--- src/rtl/mem_arbiter.sv ---
// rtl/mem_arbiter.sv - round-robin N-port front end for the single-port line memory
//
// Grants one upstream cache-miss port at a time, forwards its line read or
// eviction write to memory, and routes the completion back to that port.
// Only one line transaction is outstanding at any time.
//
// Ports:
//   clk, reset        clock (rising edge), asynchronous active-low reset
//   up_req/up_store   per-port request level and store flag (1 = eviction write)
//   up_addr/up_data   per-port line address / eviction data, port p at [p*W +: W]
//   up_fill           one-hot, one-cycle completion pulse to the owning port
//   up_fill_data/addr broadcast fill line and address, valid while up_fill != 0
//   mem_req/store     downstream request level and store flag
//   mem_addr/data     downstream address and eviction data
//   mem_fill          memory completion pulse (loads and stores)
//   mem_fill_data/addr returned line and address
//   err_status        sticky: [0] addr mismatch, [1] spurious fill, [2] timeout

module mem_arbiter #(
    parameter int NUM_PORTS      = 2,
    parameter int ADDR_WIDTH     = 32,
    parameter int LINE_WIDTH     = 128,
    parameter int TIMEOUT_CYCLES = 0
) (
    input  logic                             clk,
    input  logic                             reset,
    input  logic [NUM_PORTS-1:0]             up_req,
    input  logic [NUM_PORTS-1:0]             up_store,
    input  logic [NUM_PORTS*ADDR_WIDTH-1:0]  up_addr,
    input  logic [NUM_PORTS*LINE_WIDTH-1:0]  up_data,
    output logic [NUM_PORTS-1:0]             up_fill,
    output logic [LINE_WIDTH-1:0]            up_fill_data,
    output logic [ADDR_WIDTH-1:0]            up_fill_addr,
    output logic                             mem_req,
    output logic                             mem_store,
    output logic [ADDR_WIDTH-1:0]            mem_addr,
    output logic [LINE_WIDTH-1:0]            mem_data,
    input  logic                             mem_fill,
    input  logic [LINE_WIDTH-1:0]            mem_fill_data,
    input  logic [ADDR_WIDTH-1:0]            mem_fill_addr,
    output logic [2:0]                       err_status
);

    localparam int PW = $clog2(NUM_PORTS);
    localparam int TW = (TIMEOUT_CYCLES > 0) ? $clog2(TIMEOUT_CYCLES + 1) : 1;
    localparam bit WDOG_EN = (TIMEOUT_CYCLES > 0);
    localparam logic [TW-1:0] TMO_MAX   = TW'(TIMEOUT_CYCLES);
    localparam logic [PW-1:0] LAST_PORT = PW'(NUM_PORTS - 1);

    typedef enum logic [1:0] {
        ST_IDLE = 2'd0,
        ST_WAIT = 2'd1,
        ST_RESP = 2'd2
    } state_t;

    state_t                 state_q;
    state_t                 state_d;
    logic [PW-1:0]          rr_ptr_q;
    logic [PW-1:0]          owner_q;
    logic                   store_q;
    logic [ADDR_WIDTH-1:0]  addr_q;
    logic [LINE_WIDTH-1:0]  data_q;
    logic [LINE_WIDTH-1:0]  fill_data_q;
    logic [ADDR_WIDTH-1:0]  fill_addr_q;
    logic [2:0]             err_q;
    logic [TW-1:0]          tmo_cnt_q;

    logic                   grant_valid;
    logic [PW-1:0]          grant_idx;

    // Cyclic search for the first requester at or after rr_ptr. The candidate
    // index wraps explicitly so non-power-of-two port counts never land on a
    // nonexistent port.
    always_comb begin
        int cand;
        cand        = 0;
        grant_valid = 1'b0;
        grant_idx   = '0;
        for (int i = 0; i < NUM_PORTS; i++) begin
            cand = int'(rr_ptr_q) + i;
            if (cand >= NUM_PORTS) begin
                cand = cand - NUM_PORTS;
            end
            if (!grant_valid && up_req[PW'(cand)]) begin
                grant_valid = 1'b1;
                grant_idx   = PW'(cand);
            end
        end
    end

    // Next-state and state-decoded outputs.
    always_comb begin
        state_d = state_q;
        mem_req = 1'b0;
        up_fill = '0;
        case (state_q)
            ST_IDLE: begin
                if (grant_valid) begin
                    state_d = ST_WAIT;
                end
            end
            ST_WAIT: begin
                mem_req = 1'b1;
                if (mem_fill) begin
                    state_d = ST_RESP;
                end
            end
            ST_RESP: begin
                up_fill[owner_q] = 1'b1;
                state_d          = ST_IDLE;
            end
            default: begin
                state_d = ST_IDLE;
            end
        endcase
    end

    always_ff @(posedge clk or negedge reset) begin
        if (!reset) begin
            state_q <= ST_IDLE;
        end else begin
            state_q <= state_d;
        end
    end

    // Transaction datapath, round-robin pointer, error flags and watchdog.
    always_ff @(posedge clk or negedge reset) begin
        if (!reset) begin
            rr_ptr_q    <= '0;
            owner_q     <= '0;
            store_q     <= 1'b0;
            addr_q      <= '0;
            data_q      <= '0;
            fill_data_q <= '0;
            fill_addr_q <= '0;
            err_q       <= '0;
            tmo_cnt_q   <= '0;
        end else begin
            case (state_q)
                ST_IDLE: begin
                    if (grant_valid) begin
                        owner_q   <= grant_idx;
                        store_q   <= up_store[grant_idx];
                        addr_q    <= up_addr[grant_idx*ADDR_WIDTH +: ADDR_WIDTH];
                        data_q    <= up_data[grant_idx*LINE_WIDTH +: LINE_WIDTH];
                        tmo_cnt_q <= '0;
                    end
                    if (mem_fill) begin
                        err_q[1] <= 1'b1;
                    end
                end
                ST_WAIT: begin
                    if (mem_fill) begin
                        fill_data_q <= mem_fill_data;
                        fill_addr_q <= mem_fill_addr;
                        // A mismatched fill is still delivered; it is only flagged.
                        if (mem_fill_addr != addr_q) begin
                            err_q[0] <= 1'b1;
                        end
                    end else if (WDOG_EN && (tmo_cnt_q != TMO_MAX)) begin
                        // Saturating count; the FSM never aborts, it only flags.
                        tmo_cnt_q <= tmo_cnt_q + TW'(1);
                        if ((tmo_cnt_q + TW'(1)) == TMO_MAX) begin
                            err_q[2] <= 1'b1;
                        end
                    end
                end
                ST_RESP: begin
                    rr_ptr_q <= (owner_q == LAST_PORT) ? '0 : owner_q + 1'b1;
                    if (mem_fill) begin
                        err_q[1] <= 1'b1;
                    end
                end
                default: begin
                end
            endcase
        end
    end

    assign mem_store    = store_q;
    assign mem_addr     = addr_q;
    assign mem_data     = data_q;
    assign up_fill_data = fill_data_q;
    assign up_fill_addr = fill_addr_q;
    assign err_status   = err_q;

endmodule

--- config.mk ---
export PLATFORM = ihp-sg13g2
export DESIGN_NAME = mem_arbiter
export DESIGN_NICKNAME = d
export VERILOG_FILES = /design/src/rtl/mem_arbiter.sv
export SDC_FILE = /design/constraint.sdc
export NUM_CORES = 1
export LEC_CHECK = 0
export ABC_AREA = 1
export BUFFER_PORTS_ARGS = -buffer_cell sg13g2_buf_1
export CORE_MARGIN = 22
export CORE_UTILIZATION = 40
export DETAILED_ROUTE_END_ITERATION = 10
export MAX_ROUTING_LAYER = Metal4
export PLACE_DENSITY = 0.73
export SYNTH_ARGS = -nofsm -noshare
export SYNTH_HDL_FRONTEND = slang
export SYNTH_SLANG_ARGS = --single-unit
--- constraint.sdc ---
create_clock -name clk -period 2.7 [get_ports clk]
set_clock_uncertainty 0.2 [all_clocks]
set_input_delay 0.405 -clock clk [delete_from_list [all_inputs] [get_ports clk]]
set_output_delay 0.405 -clock clk [all_outputs]
set_load 0.02 [all_outputs]
Word level (Yosys, flattened, before mapping)

Cells that the tools add are included.

Flip-flop bits (word level): 327
Latch bits: 0
ROM bits: 0
Input bits: 487
Memory bits (writable): 0
Memories: 0

Shift operators: 2
Add/subtract/negate cells: 4
Reduce and logical (&&, ||, !) cells: 10
Muxes and demuxes: 20
Divide/modulo/power cells: 0
Multipliers: 0
$lt $le $gt $ge: 7
Eq/ne operators: 5
Bitwise operators: 0

Operator list:

| kind                                                                   | count |
|---|---|
| 256-bit by 9-bit variable part select with 128-bit output              | 1 |
| 64-bit by 7-bit variable part select with 32-bit output                | 1 |
| 32-bit inequality test                                                 | 1 |
| 1-bit two-way mux                                                      | 15 |
| 2-bit AND reduction                                                    | 4 |
| 1-bit by 3-bit < comparator with 1-bit output (second input constant)  | 2 |
| 2-bit two-way mux                                                      | 3 |
| 1-bit by 2-bit < comparator with 1-bit output (second input constant)  | 2 |
| 2-bit inequality test (second input constant)                          | 2 |
| 2-bit case mux with 2 select lines                                     | 1 |
| 3-bit AND reduction                                                    | 1 |
| 1-bit by 1-bit adder with 2-bit output (second input constant)         | 1 |
| 2-bit by 1-bit == test with 1-bit output (second input constant)       | 1 |
| 2-bit == test (second input constant)                                  | 1 |
| 1-bit by 2-bit >= comparator with 1-bit output (second input constant) | 1 |
| 2-bit >= comparator (second input constant)                            | 1 |
| 1-bit logical AND                                                      | 2 |
| 2-bit logical NOT                                                      | 1 |
| 2-bit OR reduction                                                     | 1 |
| 1-bit subtractor (second input constant)                               | 2 |
| 1-bit adder (second input constant)                                    | 1 |
| 1-bit demux with 1-bit select                                          | 1 |
| 1-bit >= comparator (second input constant)                            | 1 |
| 1-bit logical NOT                                                      | 1 |

Logic depth before layout (Yosys ltp)

Gate-level depths: netlist of the first run.

Depth in word-level cells: 11
Gate-level depth with buffers: 10

Worst setup path before layout of the first run

No wires, ideal clock.

Kind: input to register
Start: input up_req[0]
End: register data_q[62] (netlist: mem_data[62])
Slack: 1501 ps
Library setup time: 126 ps
Arrival time: 873 ps
Stages on the path: 6
Cells stage by stage: nand3b_1 > buf_4 > buf_4 > buf_4 > a21oi_1 > a22oi_1

Word-level cells in the longest chain between the ends: 7
Elaborated cells on any way between the ends: 12
Those cells by class: shift: 1; mux: 8; reduce/logical: 3

RTL lines:

| element                                                                                                 | line | text |
|---|---|---|
| from (decl)                                                                                             | 27   | `input logic [NUM_PORTS-1:0] up_req,` |
| 1-bit two-way mux (not written as such) (2 in series)                                                   | 84   | `if (!grant_valid && up_req[PW'(cand)]) begin` |
| 1-bit two-way mux                                                                                       | 84   |  |
| 1-bit logical NOT                                                                                       | 84   |  |
| 1-bit logical AND                                                                                       | 84   |  |
| 1-bit two-way mux                                                                                       | 84   |  |
| 256-bit by 9-bit variable part select with 128-bit output / 2-bit AND reduction (equally long branches) | n/a  |  |
| to (signal assigned)                                                                                    | 145  | `data_q <= up_data[grant_idx*LINE_WIDTH +: LINE_WIDTH];` |
| to (decl)                                                                                               | 62   | `logic [LINE_WIDTH-1:0] data_q;` |

Several ways; a longest one is shown, not always the timed one. The select of a mux whose other input is x is not followed.
A chain may end at the register's enable or synchronous reset.

Worst setup path in the final report of the first run

Start: input up_req[0]
End: register data_q[23] (netlist: mem_data[23])

The elaborated chain is that of the path after synthesis.

==> qor.txt, run 1 <==
YOSYS
----------------------------------------------------------------------------------
Flip-flop and latch count after synthesis                                      327
Post-Synthesis Net Count                                                      1800
Number of warning messages in the yosys log                                      1
Mapped Avg Cell Area                                                    20.1 sq um
Synth cell types                                                                22
Number of cells produced by synthesis                                         1313
Cell area after technology mapping                                     26300 sq um
Seq/Total Area, Yosys                                                        60.8%

DIE
----------------------------------------------------------------------------------
Effective utilization at floorplan                                           40.6%
Die area                                                               90400 sq um
Die Height                                                             301 microns
Cell Rows                                                                       67
Std-Cell Core Area                                                     64900 sq um
Top-Level Pins                                                                 814
Die Width                                                              301 microns
Number of tap cells inserted                                                     0

STA
----------------------------------------------------------------------------------
Worst Hold Slack                                                           42.1 ps
Max-slew violation count                                                         0
Highest achievable clock rate                                            0.583 GHz
Final clock period utilization by the worst path                             63.6%
Measured slew at the worst slew-check pin                                   310 ps
Unrepaired setup endpoints after global routing                              false
Final number of hold-violating endpoints                                         0
Crit path time final                                                       1720 ps
Relative slew slack                                                          87.6%
Pins over their fanout limit                                                     0
Fin Setup TNS                                                                 0 ps
Number of setup violations in the final report                                   0

FINAL LAYOUT
----------------------------------------------------------------------------------
Most common library cell in the layout ignoring fill and taps                buf_1
Post-route cell area                                                   35100 sq um
Number of antenna diodes                                                         0
Commonest cells after routing, fill and taps aside                    buf_1 (993), dfrbpq_1 (327), nand2_1 (190), inv_1 (167), a21oi_1 (162)
Layout overhead on the synthesized area                                      33.2%
Final net count                                                               2787
Share of final-layout standard cells stronger than drive strength 1          3.51%
Final core occ                                                               54.1%
Post-layout instance count excluding filler cells                             2306

PWR
----------------------------------------------------------------------------------
Internal power                                                             14.8 mW
Fraction of power consumed by combinational cells                            28.9%
Share of total power in the clock network                                    20.3%
Switching share of power                                                     29.6%
Maximum VDD drop                                                           12.5 mV
Power share of the sequential group                                          50.8%
Power per unit of standard cell area                                   598 nW/um^2
Reported leakage power                                                     2120 nW
Net switching power figure                                                 6.20 mW

STATUS
----------------------------------------------------------------------------------
Run status                                                            finished clean

CTS
----------------------------------------------------------------------------------
Count of hold buffers inserted by post-cts repair                                1
Skew-Pair Late Insertion Delay                                              330 ps
Clk root buf                                                                 buf_8
Number of buffers added for setup after CTS                                      0
CTS tree                                                                      done
Inserted Clock Buffers                                                          50
Clock transition at the registers of the reported paths                      30 ps
Maximum number of buffers from clock root to sink                                3
H-tree depth                                                                     3
Post-CTS sizing                                                                  0
Total clock sinks                                                              327

WORST SETUP PATH
----------------------------------------------------------------------------------
Reg-to-reg setup timing slack                                              1000 ps
Critical path's top delay family                                      buffers and inverters
Critical Path Max Stage Delay                                               200 ps
Cell count along the critical path                                               9
Worst reg2reg path endpoint                                           mem_data[23]
Worst-path maximum fanout                                                        8
Endpoint arrival time on the critical path                                 1710 ps
Most used cell, CP                                                           buf_1
Origin of the critical flop-to-flop path                                  rr_ptr_q
Setup crit end kind                                                           flop
Count of buffer and inverter cells on the critical path                          6
Category of the worst setup path launch point                         primary input
Highest-delay cell along the critical path                                   buf_1
Critical-path cell list                                               buf_1 > nand2_1 > buf_1 > buf_1 > buf_1 > buf_1 > buf_1 > a21oi_1 > a22oi_1
Depth of the most critical reg-to-reg path                                       8
Category of the critical setup timing path                                  in2reg
Worst path required time                                                   2690 ps

DETAILED ROUTING
----------------------------------------------------------------------------------
Routed vias                                                                  13816
Per-cell via count in the routed design                                       5.99
Wire length per cell                                                  36.9 microns
1st-iter DRT viols                                                             886
Aggregate routed wire length                                          85100 microns
Drt first pass iters                                                             5
DRC                                                                              0
Number of nets with antenna violations after detailed routing                    0

PLACEMENT
----------------------------------------------------------------------------------
Buffers on Ports                                                               811
Placed Area                                                            32500 sq um
GPL Wtd Cong                                                                 0.816
Detailed-placement wirelength estimate                                72700 microns
Count of placed standard cells including taps                                 2236

GRT
----------------------------------------------------------------------------------
Number of antenna violations at the first check in global routing                0
Global-route wire length before repair                                118000 microns
Maximum number of pins on one net before global-route repair                     9
Global-route total usage across every layer                                  16.4%
Vias in the first global route                                               14335
Overall overflow remaining after global route                                    0

HOLD PATH
----------------------------------------------------------------------------------
End point of the most critical hold path                              mem_data[82]
Worst Hold Launch                                                     up_data[210]
Hold path depth                                                                  3
Class of the worst hold path                                                in2reg

RUN
----------------------------------------------------------------------------------
Number of max-cap violations                                                     0

-- power groups by stage --
stage               Clock [mW]  Combinational, mW  Sequential [mW]
global placement             0               5.98             10.6
CTS                       4.27               6.09             10.7
floorplan                    0               2.23             11.9
global route              4.44               6.52             10.8
finish                    4.25               6.07             10.7
detailed placement           0               6.06             10.7
-- area by class of cell --
| cell class | count | area [sq um] |
|---|---|---|
| clock buffer | 57 | 2390 |
| clock inverter | 1 | 5.44 |
| fill | 3439 | 29800 |
| inverter | 168 | 925 |
| multi-input combinational | 727 | 8120 |
| sequential | 327 | 16000 |
| tie | 1 | 7.26 |
| timing repair buffer | 1025 | 7630 |
-- per-stage QoR --
| step | power [mW] | worst slack, ps |
|---|---|---|
| 3_3_place_gp | 16.6 | 690 |
| 2_1_floorplan | 14.1 | 1500 |
| 4_1_cts | 21.0 | 1020 |
| 6_report | 21.0 | 984 |
| 3_5_place_dp | 16.7 | 673 |
| 5_1_grt | 21.8 | 880 |
-- worst max-delay path by stage --
stage,start,end,slack [ps]
6_report,up_req[0],mem_data[23],980
5_1_grt,rr_ptr_q,mem_addr[26],880
4_1_cts,rr_ptr_q,mem_data[23],1020
3_5_place_dp,up_req[0],mem_data[23],670
3_3_place_gp,up_req[0],mem_addr[27],690
2_1_floorplan,up_req[0],mem_data[62],1500
-- per-layer routing --
metal	wire length [microns]	track usage [%]	vias to the layer above	part of all wire, %
Metal4	3780	0.391	0	4.4
Metal5	0	-	-	0
Metal2	41300	28.1	6644	49
Metal3	40000	19.8	479	47
Metal1	-	-	6693	-
-- sequential cells by signal (all words and copies together) (netlist names) --
signal        count
mem_store         1
err_status        2
up_fill_data    128
rr_ptr_q          1
up_fill_addr     32
owner_q           1
mem_data        128
mem_addr         32
state_q           2
-- kinds of logic after synthesis --
group           Yosys count  synth area share [%]
mux                     158                  10.9
flops                   327                  60.8
simple gates            212                  5.90
xor+xnor                 30                  1.65
compound gates          327                  12.4
other cells               1                0.0276
buf+inv                 258                  8.36
-- cell usage after synthesis, drive strengths merged --
master  count  area share (%)
a21o        1           0.048
a21oi     162             5.6
a22oi     161             6.6
buf        90             4.8
dfrbpq    327              61
inv       168             3.5
mux2      158              11
nand2     191             5.3
nand2b      1           0.034
nand3b      1           0.048
nor2       18            0.51
nor2b       1           0.034
o21ai       3            0.10
tielo       1           0.028
xnor2      30             1.7
-- worst reg2reg max path, delay by kind of cell (launching register included) --
kind / cells / stage delay, ps
flip-flops: 1 / 170
AND/OR/NAND/NOR: 1 / 100
buffers and inverters: 5 / 870
AO/OA/AOI/OAI: 2 / 210
No activity file was read; power rests on OpenSTA's default activity.
==> run 2: changes to the inputs <==
Settings changed: ABC_AREA 1 to 0.
Clock period 2.7 ns to 1.6 ns, I/O delays scaled along.
==> run 2 against run 1 <==
Compared with the run above: the flow now finishes with violations (setup timing); largest power group unchanged; design area up 23%; total power increased by 80%; sequential cell count is the same; clock power increased by 72%; global-route usage is 4.1 points higher; combinational power grew 100%; critical path depth decreased by 2; setup slack got worse by 1000 ps; non-clock buffer count rose by 484; hold slack got worse by 39 ps; area after synthesis is 3.0% higher.
==> qor.txt, run 2 <==
CTS
----------------------------------------------------------------------------------
Inserted Clock Buffers                                                          50   unchanged
Skew-Pair Late Insertion Delay                                              340 ps   about the same
H-tree depth                                                                     3   unchanged
Clock transition at the registers of the reported paths                      30 ps   about the same
Total clock sinks                                                              327   unchanged
Clk root buf                                                                 buf_8
CTS tree                                                                      done
Maximum number of buffers from clock root to sink                                3   unchanged

GRT
----------------------------------------------------------------------------------
Layer carrying the most global-route usage                                  Metal2
Vias in the first global route                                               17114   +19%
Global-route wire length before repair                                153000 microns   +29%
GRT Metal4 Usage                                                             2.66%   +2.3 points
Global-route total usage across every layer                                  20.5%   +4.1 points
Maximum number of pins on one net before global-route repair                     9   unchanged
Metal2 layer usage reported by global route                                  38.6%   +11 points
Number of antenna violations at the first check in global routing                0   unchanged
Metal3 global-route usage                                                    20.4%   +0.59 points
Overall overflow remaining after global route                                    0   unchanged

STA
----------------------------------------------------------------------------------
Pins over their fanout limit                                                     0   unchanged
Final clock period utilization by the worst path                              103%
Highest achievable clock rate                                            0.608 GHz
Crit path time final                                                       1650 ps
Final number of hold-violating endpoints                                         0   unchanged
Measured slew at the worst slew-check pin                                   296 ps   -13.7 ps
Relative slew slack                                                          88.2%   +0.54 points
Max-slew violation count                                                         0   unchanged
Number of setup violations in the final report                                   1   +1
Smallest setup slack after layout                                         -45.8 ps   -1030 ps

STATUS
----------------------------------------------------------------------------------
Violated checks                                                       setup timing
Run status                                                            finished with violations

DETAILED ROUTING
----------------------------------------------------------------------------------
Routed vias                                                                  17694   +28%
1st-iter DRT viols                                                            1799   +100%
DRC                                                                              0   unchanged
Per-cell via count in the routed design                                       6.41   +7.0%
Aggregate routed wire length                                          111000 microns   +30%
Wire length per cell                                                  40.1 microns   +8.8%
Drt first pass iters                                                             5   unchanged
Number of nets with antenna violations after detailed routing                    0   unchanged

RUN
----------------------------------------------------------------------------------
Number of max-cap violations                                                     0   unchanged

WORST SETUP PATH
----------------------------------------------------------------------------------
Worst-path maximum fanout                                                        8   unchanged
Depth of the most critical reg-to-reg path                                       7   -1
Worst reg2reg path endpoint                                           mem_data[44]
Setup crit end kind                                                           flop
Category of the worst setup path launch point                                 flop
Endpoint arrival time on the critical path                                 1630 ps   -80 ps
Category of the critical setup timing path                                 reg2reg
Worst path required time                                                   1580 ps   -1110 ps
Reg-to-reg setup timing slack                                               -50 ps   -1050 ps
Origin of the critical flop-to-flop path                                  rr_ptr_q

FINAL LAYOUT
----------------------------------------------------------------------------------
Fill cell total of the finished layout                                        2790   -19%
Most common library cell in the layout ignoring fill and taps                buf_1
Post-layout instance count excluding filler cells                             2761   +20%
Number of antenna diodes                                                         0   unchanged
Share of final-layout standard cells stronger than drive strength 1          5.47%   +2.0 points
Final net count                                                               3242   +16%
Commonest cells after routing, fill and taps aside                    buf_1 (959), dlygate4sd3_1 (468), dfrbpq_1 (326), a21oi_1 (318), nor2_1 (164)
Multi-input gate area                                                   9220 sq um   +14%
Layout overhead on the synthesized area                                      59.7%
Seq. cell area                                                         16000 sq um   about the same

PLACEMENT
----------------------------------------------------------------------------------
Buffers on Ports                                                               811   unchanged
Count of placed standard cells including taps                                 2235   -0.045%
Detailed-placement wirelength estimate                                70400 microns   -3.1%
Worst slack, placed                                                         105 ps   -568 ps
GPL Wtd Cong                                                                 0.841   +3.0%

HOLD PATH
----------------------------------------------------------------------------------
End point of the most critical hold path                              mem_data[93]
Worst Hold Launch                                                     up_data[221]
Class of the worst hold path                                                in2reg
Hold path depth                                                                  4   +1

YOSYS
----------------------------------------------------------------------------------
Most common cell in the netlist                                           dfrbpq_1
Leading area contributor after synthesis                                  dfrbpq_1
Flip-flop and latch count after synthesis                                      327   unchanged
Post-Synthesis Net Count                                                      1772   -1.6%
Top post-synthesis cells by area                                      dfrbpq_1 (59%), a21oi_1 (11%), mux2_1 (11%)
Number of warning messages in the yosys log                                      1   unchanged
Number of cells produced by synthesis                                         1285   -2.1%
Yosys top cell area share                                                    59.0%   -1.8 points
Synth top cells by count                                              dfrbpq_1 (327), a21oi_1 (322), and2_1 (164), nor2_1 (164), mux2_1 (161)
Cell area after technology mapping                                     27100 sq um   +3.0%
Seq/Total Area, Yosys                                                        59.0%   -1.8 points
Mapped Avg Cell Area                                                    21.1 sq um   +5.2%
Top flip-flop cell by instance count after synthesis                      dfrbpq_1
Synth cell types                                                                24   +9.1%

PWR
----------------------------------------------------------------------------------
Power per unit of standard cell area                                   873 nW/um^2   +46%
Reported leakage power                                                     1960 nW   -7.5%
Maximum VDD drop                                                           16.6 mV   +33%
Overall Power                                                              37.8 mW   +80%

DIE
----------------------------------------------------------------------------------
Die Width                                                              304 microns   +1.3%
Die area                                                               92700 sq um   +2.6%
Number of tap cells inserted                                                     0   unchanged
Top-Level Pins                                                                 814   unchanged
Std-Cell Core Area                                                     66900 sq um   +3.0%
Effective utilization at floorplan                                           40.6%   about the same
Die Height                                                             304 microns   +1.3%
Cell Rows                                                                       68   +1.5%

## run 2: cell count changes after synthesis, sizes merged, moves of 32 or more
cell / before / now
a21oi: 162 / 322
a22oi: 161 / 0
and2: 0 / 164
inv: 168 / 3
nand2: 191 / 3
nor2: 18 / 165
xor2: 0 / 32
## run 2: logic make-up after synthesis
| group | Yosys count | share of synthesized area, % |
|---|---|---|
| AND/OR/NAND/NOR | 345 | 10.5 |
| flip-flops | 327 | 59.0 |
| AO/OA/AOI/OAI | 325 | 10.9 |
| multiplexers | 161 | 10.8 |
| buffers and inverters | 94 | 7.07 |
| XOR/XNOR | 32 | 1.71 |
| other | 1 | 0.0267 |
## run 2: worst max-delay path, stage by stage (launching register included)
cell	delay, ps
dfrbpq_2	200
and2_2	130
buf_8	100
buf_2	130
and2_1	120
a21oi_1	50
dlygate4sd3_1	410
a21oi_1	150
## run 2: cell type report
cell class	count	share of cell area, %
clock buffers	57	5.52
clock inverters	1	0.0126
inverters	3	0.117
multi-input cells	863	21.3
flip-flops and latches	327	37.0
tie cells	1	0.0168
repair buffers	1509	36.1
## run 2: stage by stage
stage / cell area, sq um / hold WS [ps] / TNS, ps / utilization, %
6_report: 43300 / 2.76 / -45.8 / 64.8
5_1_grt: 43300 / -22.6 / -147 / 64.8
4_1_cts: 43100 / -39.5 / 0 / 64.4
3_5_place_dp: 33200 / 86.9 / 0 / 49.6
3_3_place_gp: 33200 / 74.1 / 0 / 49.6
2_1_floorplan: 27100 / 100 / 0 / -
## run 2: timing repair
action,4_1_cts,5_1_grt
setup buffers,0,1
hold buffers,459,13
hold endpoints to repair,324,13
resized for setup,0,27
endpoints found under the setup margin,0,56
## run 2: where the power goes
| part | switching, mW | internal, mW | total (mW) |
|---|---|---|---|
| clock | 2.56 | 4.75 | 7.31 |
| sequential | 1.82 | 16.5 | 18.3 |
| combinational | 7.34 | 4.89 | 12.2 |
## run 2: worst max path at each step
stage / start / to / depth (start not counted)
6_report: rr_ptr_q / mem_data[44] / 7
5_1_grt: rr_ptr_q / mem_data[44] / 7
2_1_floorplan: state_q[0] / up_fill_data[0] / 8
3_3_place_gp: mem_fill_addr[31] / err_status[0] / 6
3_5_place_dp: up_req[0] / mem_data[4] / 8
4_1_cts: rr_ptr_q / mem_data[24] / 8
## run 2: routing by layer
layer | part of all wire [%] | vias up | routed length [microns]
Metal5 | 0 | - | 0
Metal4 | 11 | 0 | 12000
Metal3 | 39 | 1388 | 43400
Metal2 | 50 | 8704 | 55400
Metal1 | - | 7602 | -
==> run 3: changes to the inputs <==
Clock period 1.6 ns to 1.8 ns, I/O delays scaled along.
==> run 3 against run 2 <==
Compared with the run above: the flow now finishes without violations; largest power group unchanged; total power decreased by 12%; non-clock buffer count decreased by 68; global-route usage decreased by 1.5 points; sequential cell count unchanged; register-to-register slack improved by 120 ps; clock-buffer cell count unchanged.
==> qor.txt, run 3 (synthesis results as in run 2) <==
STATUS
----------------------------------------------------------------------------------
Run status                                                            finished clean

WORST SETUP PATH
----------------------------------------------------------------------------------
Worst-path maximum fanout                                                        6   -2
Worst path required time                                                   1790 ps   +210 ps
Endpoint arrival time on the critical path                                 1710 ps   +80 ps
Highest-delay cell along the critical path                            dlygate4sd3_1
Category of the worst setup path launch point                                 flop
Depth of the most critical reg-to-reg path                                       8   +1
Category of the critical setup timing path                                 reg2reg
Critical-path cell list                                               and2_2 > buf_8 > buf_1 > buf_1 > and2_1 > a21oi_1 > dlygate4sd3_1 > a21oi_1
Critical Path Max Stage Delay                                               420 ps   about the same
Setup crit end kind                                                           flop

FINAL LAYOUT
----------------------------------------------------------------------------------
Post-route cell area                                                   42100 sq um   -2.8%
Fill cell total of the finished layout                                        2881   +3.3%
Number of antenna diodes                                                         0   unchanged
Final net count                                                               3174   -2.1%
Share of final-layout standard cells stronger than drive strength 1          4.42%   -1.1 points
Post-layout instance count excluding filler cells                             2693   -2.5%
Layout overhead on the synthesized area                                      55.2%
Most common library cell in the layout ignoring fill and taps                buf_1
Final core occ                                                               63.0%   -1.8 points
Commonest cells after routing, fill and taps aside                    buf_1 (974), dlygate4sd3_1 (411), dfrbpq_1 (327), a21oi_1 (322), nor2_1 (164)

PWR
----------------------------------------------------------------------------------
Reported leakage power                                                     2000 nW   +2.3%
Internal power                                                             23.2 mW   -11%
Power per unit of standard cell area                                   788 nW/um^2   -9.7%
Share of total power in the clock network                                    19.4%   about the same
Net switching power figure                                                 9.96 mW   -15%
Maximum VDD drop                                                           13.9 mV   -16%
Switching share of power                                                     30.0%   -0.97 points
Power share of the sequential group                                          48.6%   +0.3 points
Fraction of power consumed by combinational cells                            32.0%   -0.3 points

GRT
----------------------------------------------------------------------------------
Vias in the first global route                                               16243   -5.1%
Global-route total usage across every layer                                  19.0%   -1.5 points
Overall overflow remaining after global route                                    0   unchanged
Maximum number of pins on one net before global-route repair                     9   unchanged
Global-route wire length before repair                                143000 microns   -6.6%
Number of antenna violations at the first check in global routing                0   unchanged

DETAILED ROUTING
----------------------------------------------------------------------------------
DRC                                                                              0   unchanged
Number of nets with antenna violations after detailed routing                    0   unchanged
Per-cell via count in the routed design                                       6.17   -3.8%
1st-iter DRT viols                                                            1280   -29%
Wire length per cell                                                  37.6 microns   -6.3%
Drt first pass iters                                                             5   unchanged
Routed vias                                                                  16606   -6.1%
Aggregate routed wire length                                          101000 microns   -8.6%

STA
----------------------------------------------------------------------------------
Highest achievable clock rate                                            0.581 GHz   -4.4%
Final number of hold-violating endpoints                                         0   unchanged
Number of setup violations in the final report                                   0   -1
Measured slew at the worst slew-check pin                                   266 ps   -30.1 ps
Max-slew violation count                                                         0   unchanged
Pins over their fanout limit                                                     0   unchanged
Smallest setup slack after layout                                          79.0 ps   +125 ps
Unrepaired setup endpoints after global routing                              false
Final clock period utilization by the worst path                             95.6%   -7.3 points
Fin Setup TNS                                                                 0 ps   +45.8 ps
Crit path time final                                                       1720 ps   +75.1 ps
Relative slew slack                                                          89.4%   +1.2 points

RUN
----------------------------------------------------------------------------------
Number of max-cap violations                                                     0   unchanged

PLACEMENT
----------------------------------------------------------------------------------
Detailed-placement wirelength estimate                                70300 microns   -0.18%
Buffers on Ports                                                               811   unchanged
GPL Wtd Cong                                                                 0.832   -1.0%
Count of placed standard cells including taps                                 2224   -0.49%
Placed Area                                                            33000 sq um   -0.64%
Worst slack, placed                                                         172 ps   +67.3 ps

CTS
----------------------------------------------------------------------------------
Number of buffers added for setup after CTS                                      0   unchanged
Clk root buf                                                                 buf_8
CTS tree                                                                      done
Clock transition at the registers of the reported paths                      30 ps   about the same
Total clock sinks                                                              327   unchanged
Maximum number of buffers from clock root to sink                                3   unchanged
H-tree depth                                                                     3   unchanged
Skew-Pair Late Insertion Delay                                              320 ps   -20 ps
Inserted Clock Buffers                                                          50   unchanged

DIE
----------------------------------------------------------------------------------
Std-Cell Core Area                                                     66900 sq um   unchanged
Die area                                                               92700 sq um   unchanged
Number of tap cells inserted                                                     0   unchanged
Effective utilization at floorplan                                           40.6%   unchanged
Die Width                                                              304 microns   unchanged
Cell Rows                                                                       68   unchanged
Top-Level Pins                                                                 814   unchanged
Die Height                                                             304 microns   unchanged

HOLD PATH
----------------------------------------------------------------------------------
Hold path depth                                                                  4   unchanged
Class of the worst hold path                                                in2reg

## run 3: cell count changes in the layout (fill, tap and decap cells not counted), sizes merged
cell,delta
dlygate4sd3,-57
buf,-11
## run 3: final cells by class
type                            instances  area [sq um]  share of cell area [%]
Tie cell                                1          7.26                  0.0172
Inverter                                3          50.8                   0.121
Multi-Input combinational cell        863          9190                    21.8
Timing Repair Buffer                 1441         14400                    34.3
Clock buffer                           57          2390                    5.67
Sequential cell                       327         16000                    38.0
Clock inverter                          1          5.44                  0.0129
## run 3: power groups by stage
stage	logic (mW)	clock network (mW)	registers [mW]
global route	11.3	6.68	16.4
CTS	10.3	6.41	16.0
global placement	9.08	0	15.9
detailed placement	9.22	0	16.0
floorplan	3.67	0	17.8
finish	10.6	6.43	16.1
## run 3: critical path: cells and delay by family, from the launching register on
kind	cells	cell delay, ps
AO/OA/AOI/OAI	2	130
buffers and inverters	4	780
AND/OR/NAND/NOR	2	280
flip-flops	1	210
## run 3: final timing paths
kind / slack (ps) / end / start
min in group asynchronous: 180 / up_fill_addr[4] / reset
setup reg to reg: 80 / mem_data[91] / rr_ptr_q
hold reg to reg: 90 / err_status[1] / err_status[1]
hold / removal: 30 / mem_data[15] / up_data[143]
setup / recovery: 80 / mem_data[91] / rr_ptr_q
max in group asynchronous: 720 / mem_addr[24] / reset
## run 3: stage by stage
step,power [mW],hold slack [ps]
after floorplan,21.4,100
after global placement,25.0,71.9
after detailed placement,25.2,73.7
after CTS,32.7,0.689
after global routing,34.3,2.38
final,33.2,32.9
## run 3: per-layer routing
metal | up-vias | share of wire [%] | wire length [microns] | GRT usage [%]
Metal1 | 7464 | - | - | -
Metal2 | 8117 | 51 | 51500 | 35.8
Metal3 | 1025 | 41 | 41100 | 19.6
Metal4 | 0 | 8.6 | 8720 | 1.57
Metal5 | - | 0 | 0 | -
## run 3: what timing repair did
| item | in CTS | in global routing |
|---|---|---|
| endpoints found under the hold margin | 311 | 2 |
| setup endpoints to repair | 0 | 61 |
| resized for setup | 0 | 16 |
| hold buffers | 410 | 2 |
